### config.mk
export PLATFORM = ihp-sg13g2
export DESIGN_NAME = disp_write_sched
export DESIGN_NICKNAME = d
export VERILOG_FILES = /design/src/rtl/disp_write_sched.sv
export SDC_FILE = /design/constraint.sdc
export NUM_CORES = 1
export LEC_CHECK = 0
export ABC_CLOCK_PERIOD_IN_PS = 800
export BUFFER_PORTS_ARGS = -buffer_cell sg13g2_buf_2
export CORE_UTILIZATION = 25
export CTS_CLUSTER_SIZE = 8
export DETAILED_ROUTE_END_ITERATION = 10
export GPL_ROUTABILITY_DRIVEN = 0
export PLACE_DENSITY = 0.54
export SLEW_MARGIN = 30
export SYNTH_ARGS = -nofsm -noshare
export SYNTH_HDL_FRONTEND = slang
export SYNTH_SLANG_ARGS = --single-unit
### constraint.sdc
create_clock -name clk_pix -period 0.8 [get_ports clk_pix]
set_input_delay 0.16 -clock clk_pix [delete_from_list [all_inputs] [get_ports clk_pix]]
set_output_delay 0.16 -clock clk_pix [all_outputs]
set_load 0.02 [all_outputs]
### src/rtl/disp_write_sched.sv
// Round-robin write scheduler for the character display buffer: arbitrates two
// requesters and turns each accepted write into a registered setup/pulse/hold strobe.
module disp_write_sched #(
  parameter int unsigned            ASCII_WIDTH  = 8,
  parameter int unsigned            COLOR_WIDTH  = 4,
  parameter int unsigned            SETUP_CYC    = 2,
  parameter int unsigned            PULSE_CYC    = 2,
  parameter int unsigned            HOLD_CYC     = 2,
  parameter bit                     CLR_ON_RESET = 1'b1,
  parameter logic [COLOR_WIDTH-1:0] DEF_F        = COLOR_WIDTH'(4'hF),
  parameter logic [COLOR_WIDTH-1:0] DEF_B        = COLOR_WIDTH'(4'h0)
) (
  input  logic                   clk_pix,
  input  logic                   rst,
  input  logic                   a_valid,
  input  logic [ASCII_WIDTH-1:0] a_ascii,
  input  logic [COLOR_WIDTH-1:0] a_colF,
  input  logic [COLOR_WIDTH-1:0] a_colB,
  output logic                   a_ready,
  input  logic                   b_valid,
  input  logic [ASCII_WIDTH-1:0] b_ascii,
  input  logic [COLOR_WIDTH-1:0] b_colF,
  input  logic [COLOR_WIDTH-1:0] b_colB,
  output logic                   b_ready,
  output logic                   dataReady,
  output logic [ASCII_WIDTH-1:0] ascii,
  output logic [COLOR_WIDTH-1:0] colorIndexF,
  output logic [COLOR_WIDTH-1:0] colorIndexB,
  output logic                   busy
);

  localparam int unsigned MAX_SP  = (SETUP_CYC > PULSE_CYC) ? SETUP_CYC : PULSE_CYC;
  localparam int unsigned MAX_CYC = (MAX_SP > HOLD_CYC) ? MAX_SP : HOLD_CYC;
  localparam int unsigned CNT_W   = $clog2(MAX_CYC + 1);

  localparam logic [CNT_W-1:0]       SETUP_LD = CNT_W'(SETUP_CYC - 1);
  localparam logic [CNT_W-1:0]       PULSE_LD = CNT_W'(PULSE_CYC - 1);
  localparam logic [CNT_W-1:0]       HOLD_LD  = CNT_W'(HOLD_CYC - 1);
  localparam logic [ASCII_WIDTH-1:0] CLR_CODE = ASCII_WIDTH'(8'h02);

  typedef enum logic [2:0] {
    ST_INIT,
    ST_IDLE,
    ST_SETUP,
    ST_HIGH,
    ST_HOLD
  } state_t;

  state_t                 state_q, state_d;
  logic [CNT_W-1:0]       cnt_q, cnt_d;
  logic                   ptr_b_q, ptr_b_d;
  logic                   data_ready_q, data_ready_d;
  logic [ASCII_WIDTH-1:0] ascii_q, ascii_d;
  logic [COLOR_WIDTH-1:0] col_f_q, col_f_d;
  logic [COLOR_WIDTH-1:0] col_b_q, col_b_d;
  logic                   busy_q, busy_d;
  logic                   grant_a_c;

  // A wins when it alone is valid, or on a tie (both/neither) when B was served last
  assign grant_a_c = (a_valid && !b_valid) || (!(a_valid ^ b_valid) && ptr_b_q);

  always_comb begin
    state_d      = state_q;
    cnt_d        = cnt_q;
    ptr_b_d      = ptr_b_q;
    data_ready_d = data_ready_q;
    ascii_d      = ascii_q;
    col_f_d      = col_f_q;
    col_b_d      = col_b_q;
    a_ready      = 1'b0;
    b_ready      = 1'b0;

    case (state_q)
      ST_INIT: begin
        ascii_d = CLR_CODE;
        col_f_d = DEF_F;
        col_b_d = DEF_B;
        cnt_d   = SETUP_LD;
        state_d = ST_SETUP;
      end
      ST_IDLE: begin
        a_ready = grant_a_c;
        b_ready = !grant_a_c;
        if (a_valid && grant_a_c) begin
          ascii_d = a_ascii;
          col_f_d = a_colF;
          col_b_d = a_colB;
          ptr_b_d = 1'b0;
          cnt_d   = SETUP_LD;
          state_d = ST_SETUP;
        end else if (b_valid && !grant_a_c) begin
          ascii_d = b_ascii;
          col_f_d = b_colF;
          col_b_d = b_colB;
          ptr_b_d = 1'b1;
          cnt_d   = SETUP_LD;
          state_d = ST_SETUP;
        end
      end
      ST_SETUP: begin
        if (cnt_q == '0) begin
          data_ready_d = 1'b1;
          cnt_d        = PULSE_LD;
          state_d      = ST_HIGH;
        end else begin
          cnt_d = cnt_q - CNT_W'(1);
        end
      end
      ST_HIGH: begin
        if (cnt_q == '0) begin
          data_ready_d = 1'b0;
          cnt_d        = HOLD_LD;
          state_d      = ST_HOLD;
        end else begin
          cnt_d = cnt_q - CNT_W'(1);
        end
      end
      ST_HOLD: begin
        if (cnt_q == '0) begin
          state_d = ST_IDLE;
        end else begin
          cnt_d = cnt_q - CNT_W'(1);
        end
      end
      default: begin
        data_ready_d = 1'b0;
        state_d      = ST_IDLE;
      end
    endcase

    busy_d = (state_d != ST_IDLE);
  end

  // Reset aborts any write in flight; the strobe drops on the reset edge
  always_ff @(posedge clk_pix) begin
    if (rst) begin
      state_q      <= CLR_ON_RESET ? ST_INIT : ST_IDLE;
      cnt_q        <= '0;
      ptr_b_q      <= 1'b1;
      data_ready_q <= 1'b0;
      ascii_q      <= '0;
      col_f_q      <= '0;
      col_b_q      <= '0;
      busy_q       <= CLR_ON_RESET;
    end else begin
      state_q      <= state_d;
      cnt_q        <= cnt_d;
      ptr_b_q      <= ptr_b_d;
      data_ready_q <= data_ready_d;
      ascii_q      <= ascii_d;
      col_f_q      <= col_f_d;
      col_b_q      <= col_b_d;
      busy_q       <= busy_d;
    end
  end

  assign dataReady   = data_ready_q;
  assign ascii       = ascii_q;
  assign colorIndexF = col_f_q;
  assign colorIndexB = col_b_q;
  assign busy        = busy_q;

endmodule

# [Word level (Yosys, flattened, before mapping)]
# Index checks and enable logic that the tools add are counted.
# W data, S select, Z words.
[op_classes] add_sub_neg=1 n_eq_ne=9 n_mux=27 n_bitwise=2 n_reduce_logical=19
[ops] cell="$mux W4" n=4
[ops] cell="$mux W8" n=2
[ops] cell="$pmux W4 S2" n=2
[ops] cell="$pmux W8 S2" n=1
[ops] cell="$mux W3" n=5
[ops] cell="$pmux W3 S5" n=1
[ops] cell="$mux W2" n=4
[ops] cell="$pmux W2 S4" n=1
[ops] cell="$eq A3 B2 Y1 const B" n=2
[ops] cell="$mux W1" n=6
[ops] cell="$ne A2 B2 Y1 const B" n=3
[ops] cell="$reduce_and A3 Y1" n=2
[ops] cell="$logic_and A1 B1 Y1" n=4
[ops] cell="$reduce_and A2 Y1" n=2
[ops] cell="$reduce_bool A2 Y1" n=2
[ops] cell="$reduce_bool A4 Y1" n=1
[ops] cell="$eq A3 B1 Y1 const B" n=1
[ops] cell="$eq A3 B3 Y1 const B" n=1
[ops] cell="$logic_not A1 Y1" n=3
[ops] cell="$logic_not A3 Y1" n=1
[ops] cell="$ne A3 B1 Y1 const B" n=1
[ops] cell="$ne A3 B3 Y1 const B" n=1
[ops] cell="$pmux W1 S3" n=1
[ops] cell="$reduce_or A3 Y1" n=1
[ops] cell="6 further kinds" n=6
[totals] reg_bits=24 input_bits=36 output_inout_bits=20 word_cells=66

# [Longest topological paths before layout]
# Gate-level depths: netlist (run 1).
[logic_depth] ltp_word=10 depth_mapped=7

# [Worst setup path before layout (run 1)]
# No wires, ideal clock.
[synth_path] kind="flip-flop to flip-flop" startpoint="reg state_q[1]" endpoint="reg ascii_q[0], in the netlist ascii[0]" setup_time_ns=0.116 arrival_time_ns=0.790 required_time_ns=0.684 path_slack_ns=-0.106 path_stages_with_launch=7 path_buffers=2 synth_period_minus_slack_ns=0.906 cell_sequence="dfrbpq_1 or2_1 or2_1 buf_4 nor3_2 buf_8 a21o_1"
[synth_via] elab_chain_len=3
[synth_rtl] item="start: declaration" line_no="49" text="state_t state_q, state_d;"
[synth_rtl] item="start signal: assignment" line_no="137" text="state_q <= CLR_ON_RESET ? ST_INIT : ST_IDLE;"
[synth_rtl] item="start signal: assignment" line_no="146" text="state_q <= state_d;"
[synth_rtl] item="$eq A3 B1 Y1 or $logic_not A3 Y1 (tied branches)" line_no="73" text="case (state_q)"
[synth_rtl] item="$ne A3 B3 Y1 (no source line) or $reduce_bool A2 Y1 (tied branches)"
[synth_rtl] item="$reduce_and A2 Y1 (no source line)"
[synth_rtl] item="end signal: assignment" line_no="150" text="ascii_q <= ascii_d;"
[synth_rtl] item="end: declaration" line_no="53" text="logic [ASCII_WIDTH-1:0] ascii_q, ascii_d;"
# Parallel ways exist; a longest one is shown, timed or not.
# A chain may end at the register's enable or synchronous reset.

# [Worst setup path after layout (run 1)]
[layout_path] startpoint="reg state_q[1]" endpoint="out a_ready"
[layout_via] elab_chain_len=2
[layout_rtl] item="$eq A3 B1 Y1" line_no="73"
[layout_rtl] item="$mux W1" line_no="73"
[layout_rtl] item="end: declaration" line_no="19" text="output logic a_ready,"
# No other way between the ends.

==> flow_summary.ini, run 1 <==
[outcome]
outcome = finished, violations left
violations = negative setup slack

[floorplanning]
nWellTaps = 0
rows = 26
die_area_um2 = 18400
start_util_pct = 25.7
io_pins = 56
core_area_um2 = 9860
dieHeight_um = 136
die_w_um = 136

[global_routing]
grt.overflow.total = 0
antenna_found_initial = 0
grt_pass1_vias = 1424
grt_first_pass_wirelength_um = 8550
grt.total_usage_pct = 4.26
grt_max_degree = 9

[timing]
fin_skew_ns = 0.00271
tns_ns = -3.59
fin_crit_sh_pct = 128
worst_slack_ns = -0.227
hold_viol = 0
finalCriticalPeriod_ns = 1.03
worst_slew_pin_slew_ns = 0.143
finalSetupViolations = 26
rsz0062_at_grt = yes
drv_fanout = 0
fmax_mhz = 974
relSlewSlack_pct = 94.3
drv_slew = 0

[clock_network]
clk_latency_ns = 0.19
cts_tree = done
cts_sinks = 24
h-tree-depth = 2
cts_max_path_buffers = 2
cts_made_buffers = 5
clockRootBuffer = buf_4
clk_pin_slew_ns = 0.05

[logic_synthesis]
yosys_warnings = 1
syn_area_per_cell_um2 = 16.1
syn_area_um2 = 2530
synth-seq-cells = 24
synth_cell_types = 27
synthFlopType = dfrbpq_1
netlist_instances = 157
synth_seq_area_share_pct = 46.4

[hold_path]
hp-class = in2reg
worstHoldStart = rst

[power_and_ir_drop]
peakVddDrop_uv = 7780
powerDensity_nw_per_um2 = 706
leakagePower_nw = 401

[critical_path]
start_kind = flip-flop
path_max_fanout = 3
crit_required_ns = 0.64
worstSetupPathType = reg2out
r2r-start = state_q[1]
arrival_ns = 0.87
startpoint = state_q[1]
crit_path_end_kind = output pin

[drt]
ant_nets = 0
firstDrtPassIters = 4
finalWirelength_um = 5660
drt-initial-drc-count = 57
vias_per_cell = 4.80
route.detailed.wl_per_inst_um = 20.8
routed-via-count = 1306
drc = 0

[placed_design]
dp_hpwl_um = 4580
pre_cts_ws_ns = -0.104
portBuffers = 55
placed_area_um2 = 3450
dp.cells = 261

[final_layout]
utilization_pct = 37.7
fin_cells = 272
drive_above_1_share_pct = 34.2
diodes = 0
syn_to_final_growth_pct = 46.6
fin_area_um2 = 3720
finalNetCount = 310

[run]
drv_cap = 0
## metrics by stage
stage          hold slack, ns  total power [mW]
2_1_floorplan           0.286              1.92
3_3_place_gp            0.294              2.10
3_5_place_dp            0.296              2.11
4_1_cts                 0.152              2.62
5_1_grt                 0.157              2.73
6_report                0.160              2.62
## Yosys cell counts (2+ instances only)
library cell,number,area (um^2)
inv_1,25,136
dfrbpq_1,24,1180
mux2_1,16,290
nor3_1,14,127
o21ai_1,13,118
a21o_1,12,152
a21oi_1,12,109
or2_1,7,63.5
nor2_1,6,43.5
buf_1,4,29.0
nand2b_1,4,36.3
buf_8,3,70.8
a221oi_1,2,29.0
nand2_1,2,14.5
## placed cells by master (no fill, tap or decap)
cell type   n
inv_2       1
dfrbpq_1   24
a21oi_2     7
buf_8      12
or2_1       7
a221oi_1    2
o21ai_1    13
nand3_1     1
nor2b_2     1
buf_2      59
buf_1      23
nand2b_1    4
nor3_1     13
a21o_1     12
buf_4       7
and2_1      1
mux2_1     16
a22oi_1     1
inv_1      25
nand2_1     2
nand2_2     1
nor2_2      3
tiehi      24
nor4_1      1
nor3_2      2
nor2_1      4
a21oi_1     6
## layer usage
metal,vias up,global-route usage (%),routed length (um)
Metal1,748,-,-
Metal5,-,0,0
Metal4,0,0,24
Metal2,548,9.77,2990
Metal3,10,7.52,2650
## report_power, final
part	internal (mW)	switching, mW	total, mW
Sequential	1.66	0.0169	1.68
Clock	0.231	0.256	0.487
Combinational	0.246	0.208	0.455
## path summary, 6_finish.rpt
kind	end	slack (ns)	cells past startpoint
worst max register to register	state_q[1]	-0.19	7
worst min-delay path	cnt_q[0]	0.16	2
worst min register to register	dataReady	0.30	2
worst max-delay path	a_ready	-0.23	5
## worst max-delay path: stages (launching register included)
cell and delay (ns):
dfrbpq_1 0.19, or2_1 0.11, or2_1 0.14, buf_8 0.09, nor2_2 0.06, buf_8 0.08
## registers in the layout, summed over array words and instances (netlist names)
name / cells
colorIndexB: 4
state_q: 3
ascii: 8
ptr_b_q: 1
colorIndexF: 4
cnt_q: 2
dataReady: 1
busy: 1
## logic make-up (layout without fill, tap and decap cells)
| logic type | after synthesis | after routing | share of synthesized area [%] |
|---|---|---|---|
| AO/OA/AOI/OAI | 41 | 41 | 17.1 |
| AND/OR/NAND/NOR | 40 | 40 | 14.2 |
| buffers and inverters | 35 | 127 | 10.5 |
| flip-flops | 24 | 24 | 46.4 |
| multiplexers | 16 | 16 | 11.5 |
| other | 1 | 24 | 0.286 |
## layout make-up
cell class / count / area [um^2]
fillers: 664 / 6140
flip-flops and latches: 24 / 1180
multi-input cells: 97 / 1140
repair buffers: 96 / 1010
tie cells: 24 / 174
inverters: 26 / 143
clock buffers: 5 / 72.6
## timing repair
action                     CTS  global route
pin swaps                    8             7
setup buffers                4             5
setup endpoints to repair   23            26
cloned                       0             0
hold endpoints to repair     0             0
resized for setup           14             8
hold buffers                 0             0
Note: power is estimated with default switching activity, not from simulation.
==> run 2: changes to the inputs <==
--- a/config.mk
+++ b/config.mk
@@ -5,7 +5,7 @@
 export SDC_FILE = /design/constraint.sdc
 export NUM_CORES = 1
 export LEC_CHECK = 0
-export ABC_CLOCK_PERIOD_IN_PS = 800
+export ABC_CLOCK_PERIOD_IN_PS = 900
 export BUFFER_PORTS_ARGS = -buffer_cell sg13g2_buf_2
 export CORE_UTILIZATION = 25
 export CTS_CLUSTER_SIZE = 8
==> constraint.sdc (replaced) <==
create_clock -name clk_pix -period 0.9 [get_ports clk_pix]
set_input_delay 0.18 -clock clk_pix [delete_from_list [all_inputs] [get_ports clk_pix]]
set_output_delay 0.18 -clock clk_pix [all_outputs]
set_load 0.02 [all_outputs]
==> flow_summary.ini, run 2 (synthesis gave the netlist of run 1 again) <==
[critical_path]
critPathMaxStageDelay_ns = 0.18
critical_path.top_delay_family = simple AND/OR/NAND/NOR gates
crit_required_ns = 0.72
r2r-start = state_q[2]
reg2regPathDepth = 7
cpMostUsedCell = or2_1
slowest_stage = dfrbpq_1
worstSetupPathType = reg2out
crit_path_end_kind = output pin
r2r_setup_slack_ns = -0.11
cp_num_buf_inv = 2
path_max_fanout = 4
arrival_ns = 0.84
start_kind = flip-flop
path_cells = or2_1 -> or2_1 -> buf_4 -> nor2b_1 -> buf_2
r2r-end = colorIndexB[2]

[timing]
fin_crit_sh_pct = 113
fmax_mhz = 980
relSlewSlack_pct = 94.3
worst_slew_pin_slew_ns = 0.143
rsz0062_at_grt = yes
hold_viol = 0
fin_skew_ns = 0.00115
worst_slack_ns = -0.120
finalCriticalPeriod_ns = 1.02
drv_fanout = 0
whs_ns = 0.179
tns_ns = -1.77
finalSetupViolations = 19
drv_slew = 0

[power_and_ir_drop]
peakVddDrop_uv = 4390
leakagePower_nw = 408
powerDensity_nw_per_um2 = 642

[final_layout]
syn_to_final_growth_pct = 42.3
fin_area_um2 = 3610
drive_above_1_share_pct = 32.0
layout_commonest_cell = buf_2
num-fill-cells = 657
utilization_pct = 36.6
finalNetCount = 307
layout_common_cells = buf_2, inv_1, dfrbpq_1, tiehi, buf_1
largest_reg_flops = 8
diodes = 0

[outcome]
outcome = finished, violations left
violations = negative setup slack

[drt]
wl_metal2_um = 2940
ant_nets = 0
firstDrtPassIters = 3
wl_metal4_um = 0
routed-via-count = 1280
finalWirelength_um = 5510
drc = 0
drt-initial-drc-count = 42
wl_metal3_um = 2570
vias_per_cell = 4.76
route.detailed.wl_per_inst_um = 20.5

[placed_design]
pre_cts_ws_ns = -0.0526
portBuffers = 55
dp_hpwl_um = 4580
placed_area_um2 = 3370

[global_routing]
grt_max_degree = 9
grt.total_usage_pct = 4.26
grt_first_pass_wirelength_um = 8630
antenna_found_initial = 0
grt_pass1_vias = 1429
grt.overflow.total = 0

[clock_network]
ctsHoldBuffers = 0
cts_sinks = 24
cts_made_buffers = 5
cts_max_path_buffers = 2
clk_latency_ns = 0.19
cts_tree = done
clockRootBuffer = buf_4
clk_pin_slew_ns = 0.05
h-tree-depth = 2

[run]
drv_cap = 0

[floorplanning]
rows = 26
die_w_um = 136
nWellTaps = 0
core_area_um2 = 9860
io_pins = 56
die_area_um2 = 18400
dieHeight_um = 136
start_util_pct = 25.7

[hold_path]
min_to = state_q[2]
worstHoldStart = rst
hp-class = in2reg
whs_path_depth = 2
==> run 2: worst max path at each step <==
stage | to | from | cells past startpoint | slack, ns
floorplan | ascii[0] | state_q[1] | 6 | 0.01
global placement | ascii[4] | b_valid | 6 | -0.03
detailed placement | colorIndexB[2] | b_valid | 6 | -0.05
CTS | b_ready | state_q[1] | 5 | -0.15
global route | b_ready | state_q[2] | 5 | -0.19
finish | b_ready | state_q[2] | 5 | -0.12
==> run 2: stage by stage <==
step,total power [mW],cells
floorplan,1.71,180
global placement,1.86,258
detailed placement,1.86,258
CTS,2.31,268
global route,2.42,269
finish,2.31,269
==> run 2: layout make-up <==
class | count | area (um^2) | area share, %
Multi-Input combinational cell | 97 | 1120 | 31.1
Tie cell | 24 | 174 | 4.83
Sequential cell | 24 | 1180 | 32.6
Inverter | 26 | 143 | 3.97
Clock buffer | 5 | 72.6 | 2.01
Timing Repair Buffer | 93 | 918 | 25.5
==> run 2: worst register-to-register path: stages, from the launching register on <==
cell	delay [ns]
dfrbpq_1	0.18
or2_1	0.11
or2_1	0.11
buf_1	0.08
buf_8	0.08
nor3_2	0.10
buf_2	0.13
a21o_1	0.11
==> run 2: power by group <==
part | internal (mW) | switching, mW
combinational | 0.202 | 0.179
sequential | 1.48 | 0.0158
clock | 0.205 | 0.232
==> run 2: layer usage <==
layer   track usage (%)  part of all wire (%)
Metal4                0                     0
Metal2             9.69                    53
Metal5                0                     0
Metal3             7.57                    47
==> run 2: what timing repair did <==
item	CTS	global route
pin swaps	6	6
endpoints found under the setup margin	15	24
setup buffers	6	3
gates resized for setup	6	13
==> run 3: changes to the inputs <==
==> constraint.sdc (replaced) <==
create_clock -name clk_pix -period 0.9 [get_ports clk_pix]
set_input_delay 0.045 -clock clk_pix [delete_from_list [all_inputs] [get_ports clk_pix]]
set_output_delay 0.045 -clock clk_pix [all_outputs]
set_load 0.02 [all_outputs]
==> flow_summary.ini, run 3 (synthesis gave the netlist of run 1 again) <==
[outcome]
outcome = finished, violations left
violations = negative setup slack

[timing]
fin_skew_ns = 0.00337
worst_slack_ns = -0.0318
worst_slew_pin_slew_ns = 0.177
fin_crit_sh_pct = 104
drv_fanout = 0
finalSetupViolations = 11
relSlewSlack_pct = 92.9
fmax_mhz = 1070
hold_viol = 0
rsz0062_at_grt = yes
drv_slew = 0
finalCriticalPeriod_ns = 0.932

[power_and_ir_drop]
powerDensity_nw_per_um2 = 651
power_mw = 2.30
peakVddDrop_uv = 3320
leakagePower_nw = 411

[hold_path]
worstHoldStart = b_colF[3]
whs_path_depth = 4
hp-class = in2reg

[clock_network]
cts_made_buffers = 5
clk_pin_slew_ns = 0.05
clk_latency_ns = 0.19
cts_tree = done
cts_max_path_buffers = 2
clockRootBuffer = buf_4
h-tree-depth = 2
cts_sinks = 24

[critical_path]
cpMostUsedCell = or2_1
path_cells = or2_1 -> or2_1 -> buf_8 -> nor2b_1 -> buf_2
path_max_fanout = 3
cp_num_buf_inv = 2
r2r-start = state_q[1]
start_kind = flip-flop
startpoint = state_q[1]
slowest_stage = dfrbpq_1
critical_path.top_delay_family = simple AND/OR/NAND/NOR gates
crit_path_end_kind = output pin
critPathMaxStageDelay_ns = 0.18
path_depth = 5
crit_required_ns = 0.85
worstSetupPathType = reg2out
reg2regPathDepth = 6
arrival_ns = 0.89

[floorplanning]
dieHeight_um = 136
die_w_um = 136
rows = 26
die_area_um2 = 18400
nWellTaps = 0
start_util_pct = 25.7
io_pins = 56
core_area_um2 = 9860

[global_routing]
grt_max_degree = 9
antenna_found_initial = 0
grt.total_usage_pct = 4.16
grt_pass1_vias = 1433
grt.overflow.total = 0
grt_first_pass_wirelength_um = 8460

[drt]
vias_per_cell = 5.02
firstDrtPassIters = 4
drc = 0
ant_nets = 0
route.detailed.wl_per_inst_um = 21.3
drt-initial-drc-count = 52
wl_metal3_um = 2450
routed-via-count = 1284
finalWirelength_um = 5460
wl_metal2_um = 2910
wl_metal4_um = 109

[final_layout]
drive_above_1_share_pct = 34.4
syn_to_final_growth_pct = 39.6
diodes = 0
layout_commonest_cell = buf_2
layout_common_cells = buf_2, inv_1, dfrbpq_1, tiehi, mux2_1
largest_reg_flops = 8
finalNetCount = 294

[placed_design]
portBuffers = 55
dp_hpwl_um = 4450
pre_cts_ws_ns = 0.00224

[run]
drv_cap = 0
==> run 3: cell count changes in the layout (fill, tap and decap cells not counted), sizes merged <==
cell	previous run	this run
buf	98	85
==> run 3: per-stage QoR <==
step	std cells	hold WS (ns)	util [%]	setup TNS [ns]	instance area, um^2
after floorplan	180	0.233	-	0	2700
after global placement	249	0.291	33.3	0	3290
after detailed placement	249	0.291	33.3	0	3290
after CTS	256	0.0994	34.5	-0.106	3400
after global routing	256	0.102	35.9	-1.45	3540
final	256	0.109	35.9	-0.113	3540
==> run 3: final cells by class <==
class	count	area, um^2
clock buffer	5	72.6
tie	24	174
multi-input combinational	97	1150
sequential	24	1180
timing repair buffer	80	824
fill	668	6320
inverter	26	143
==> run 3: worst paths after layout <==
check                   end  slack, ns
max reg2reg      state_q[1]      -0.03
min reg2reg       dataReady       0.31
max                 b_ready      -0.03
min          colorIndexF[3]       0.11
==> run 3: what timing repair did <==
item                       4_1_cts  5_1_grt
hold buffers                     0        0
pin swaps                        4        5
setup buffers                    2        1
setup endpoints to repair        6       25
resized for setup                6       16
==> run 3: layer usage <==
| layer | vias up | share of wire (%) | GRT usage (%) |
|---|---|---|---|
| Metal1 | 717 | - | - |
| Metal3 | 20 | 45 | 7.24 |
| Metal5 | - | 0 | 0 |
| Metal4 | 0 | 2.0 | 0 |
| Metal2 | 547 | 53 | 9.67 |
==> run 3: report_power, final <==
part	internal, mW	switching, mW
clock network	0.205	0.225
logic	0.198	0.182
registers	1.48	0.0147
total	1.88	0.422
==> run 3: tightest hold or removal path, delay by kind of cell <==
| family | cells | cell delay (ns) |
|---|---|---|
| buffers and inverters | 2 | 0.09 |
| AO/OA/AOI/OAI | 1 | 0.05 |
| multiplexers | 1 | 0.09 |
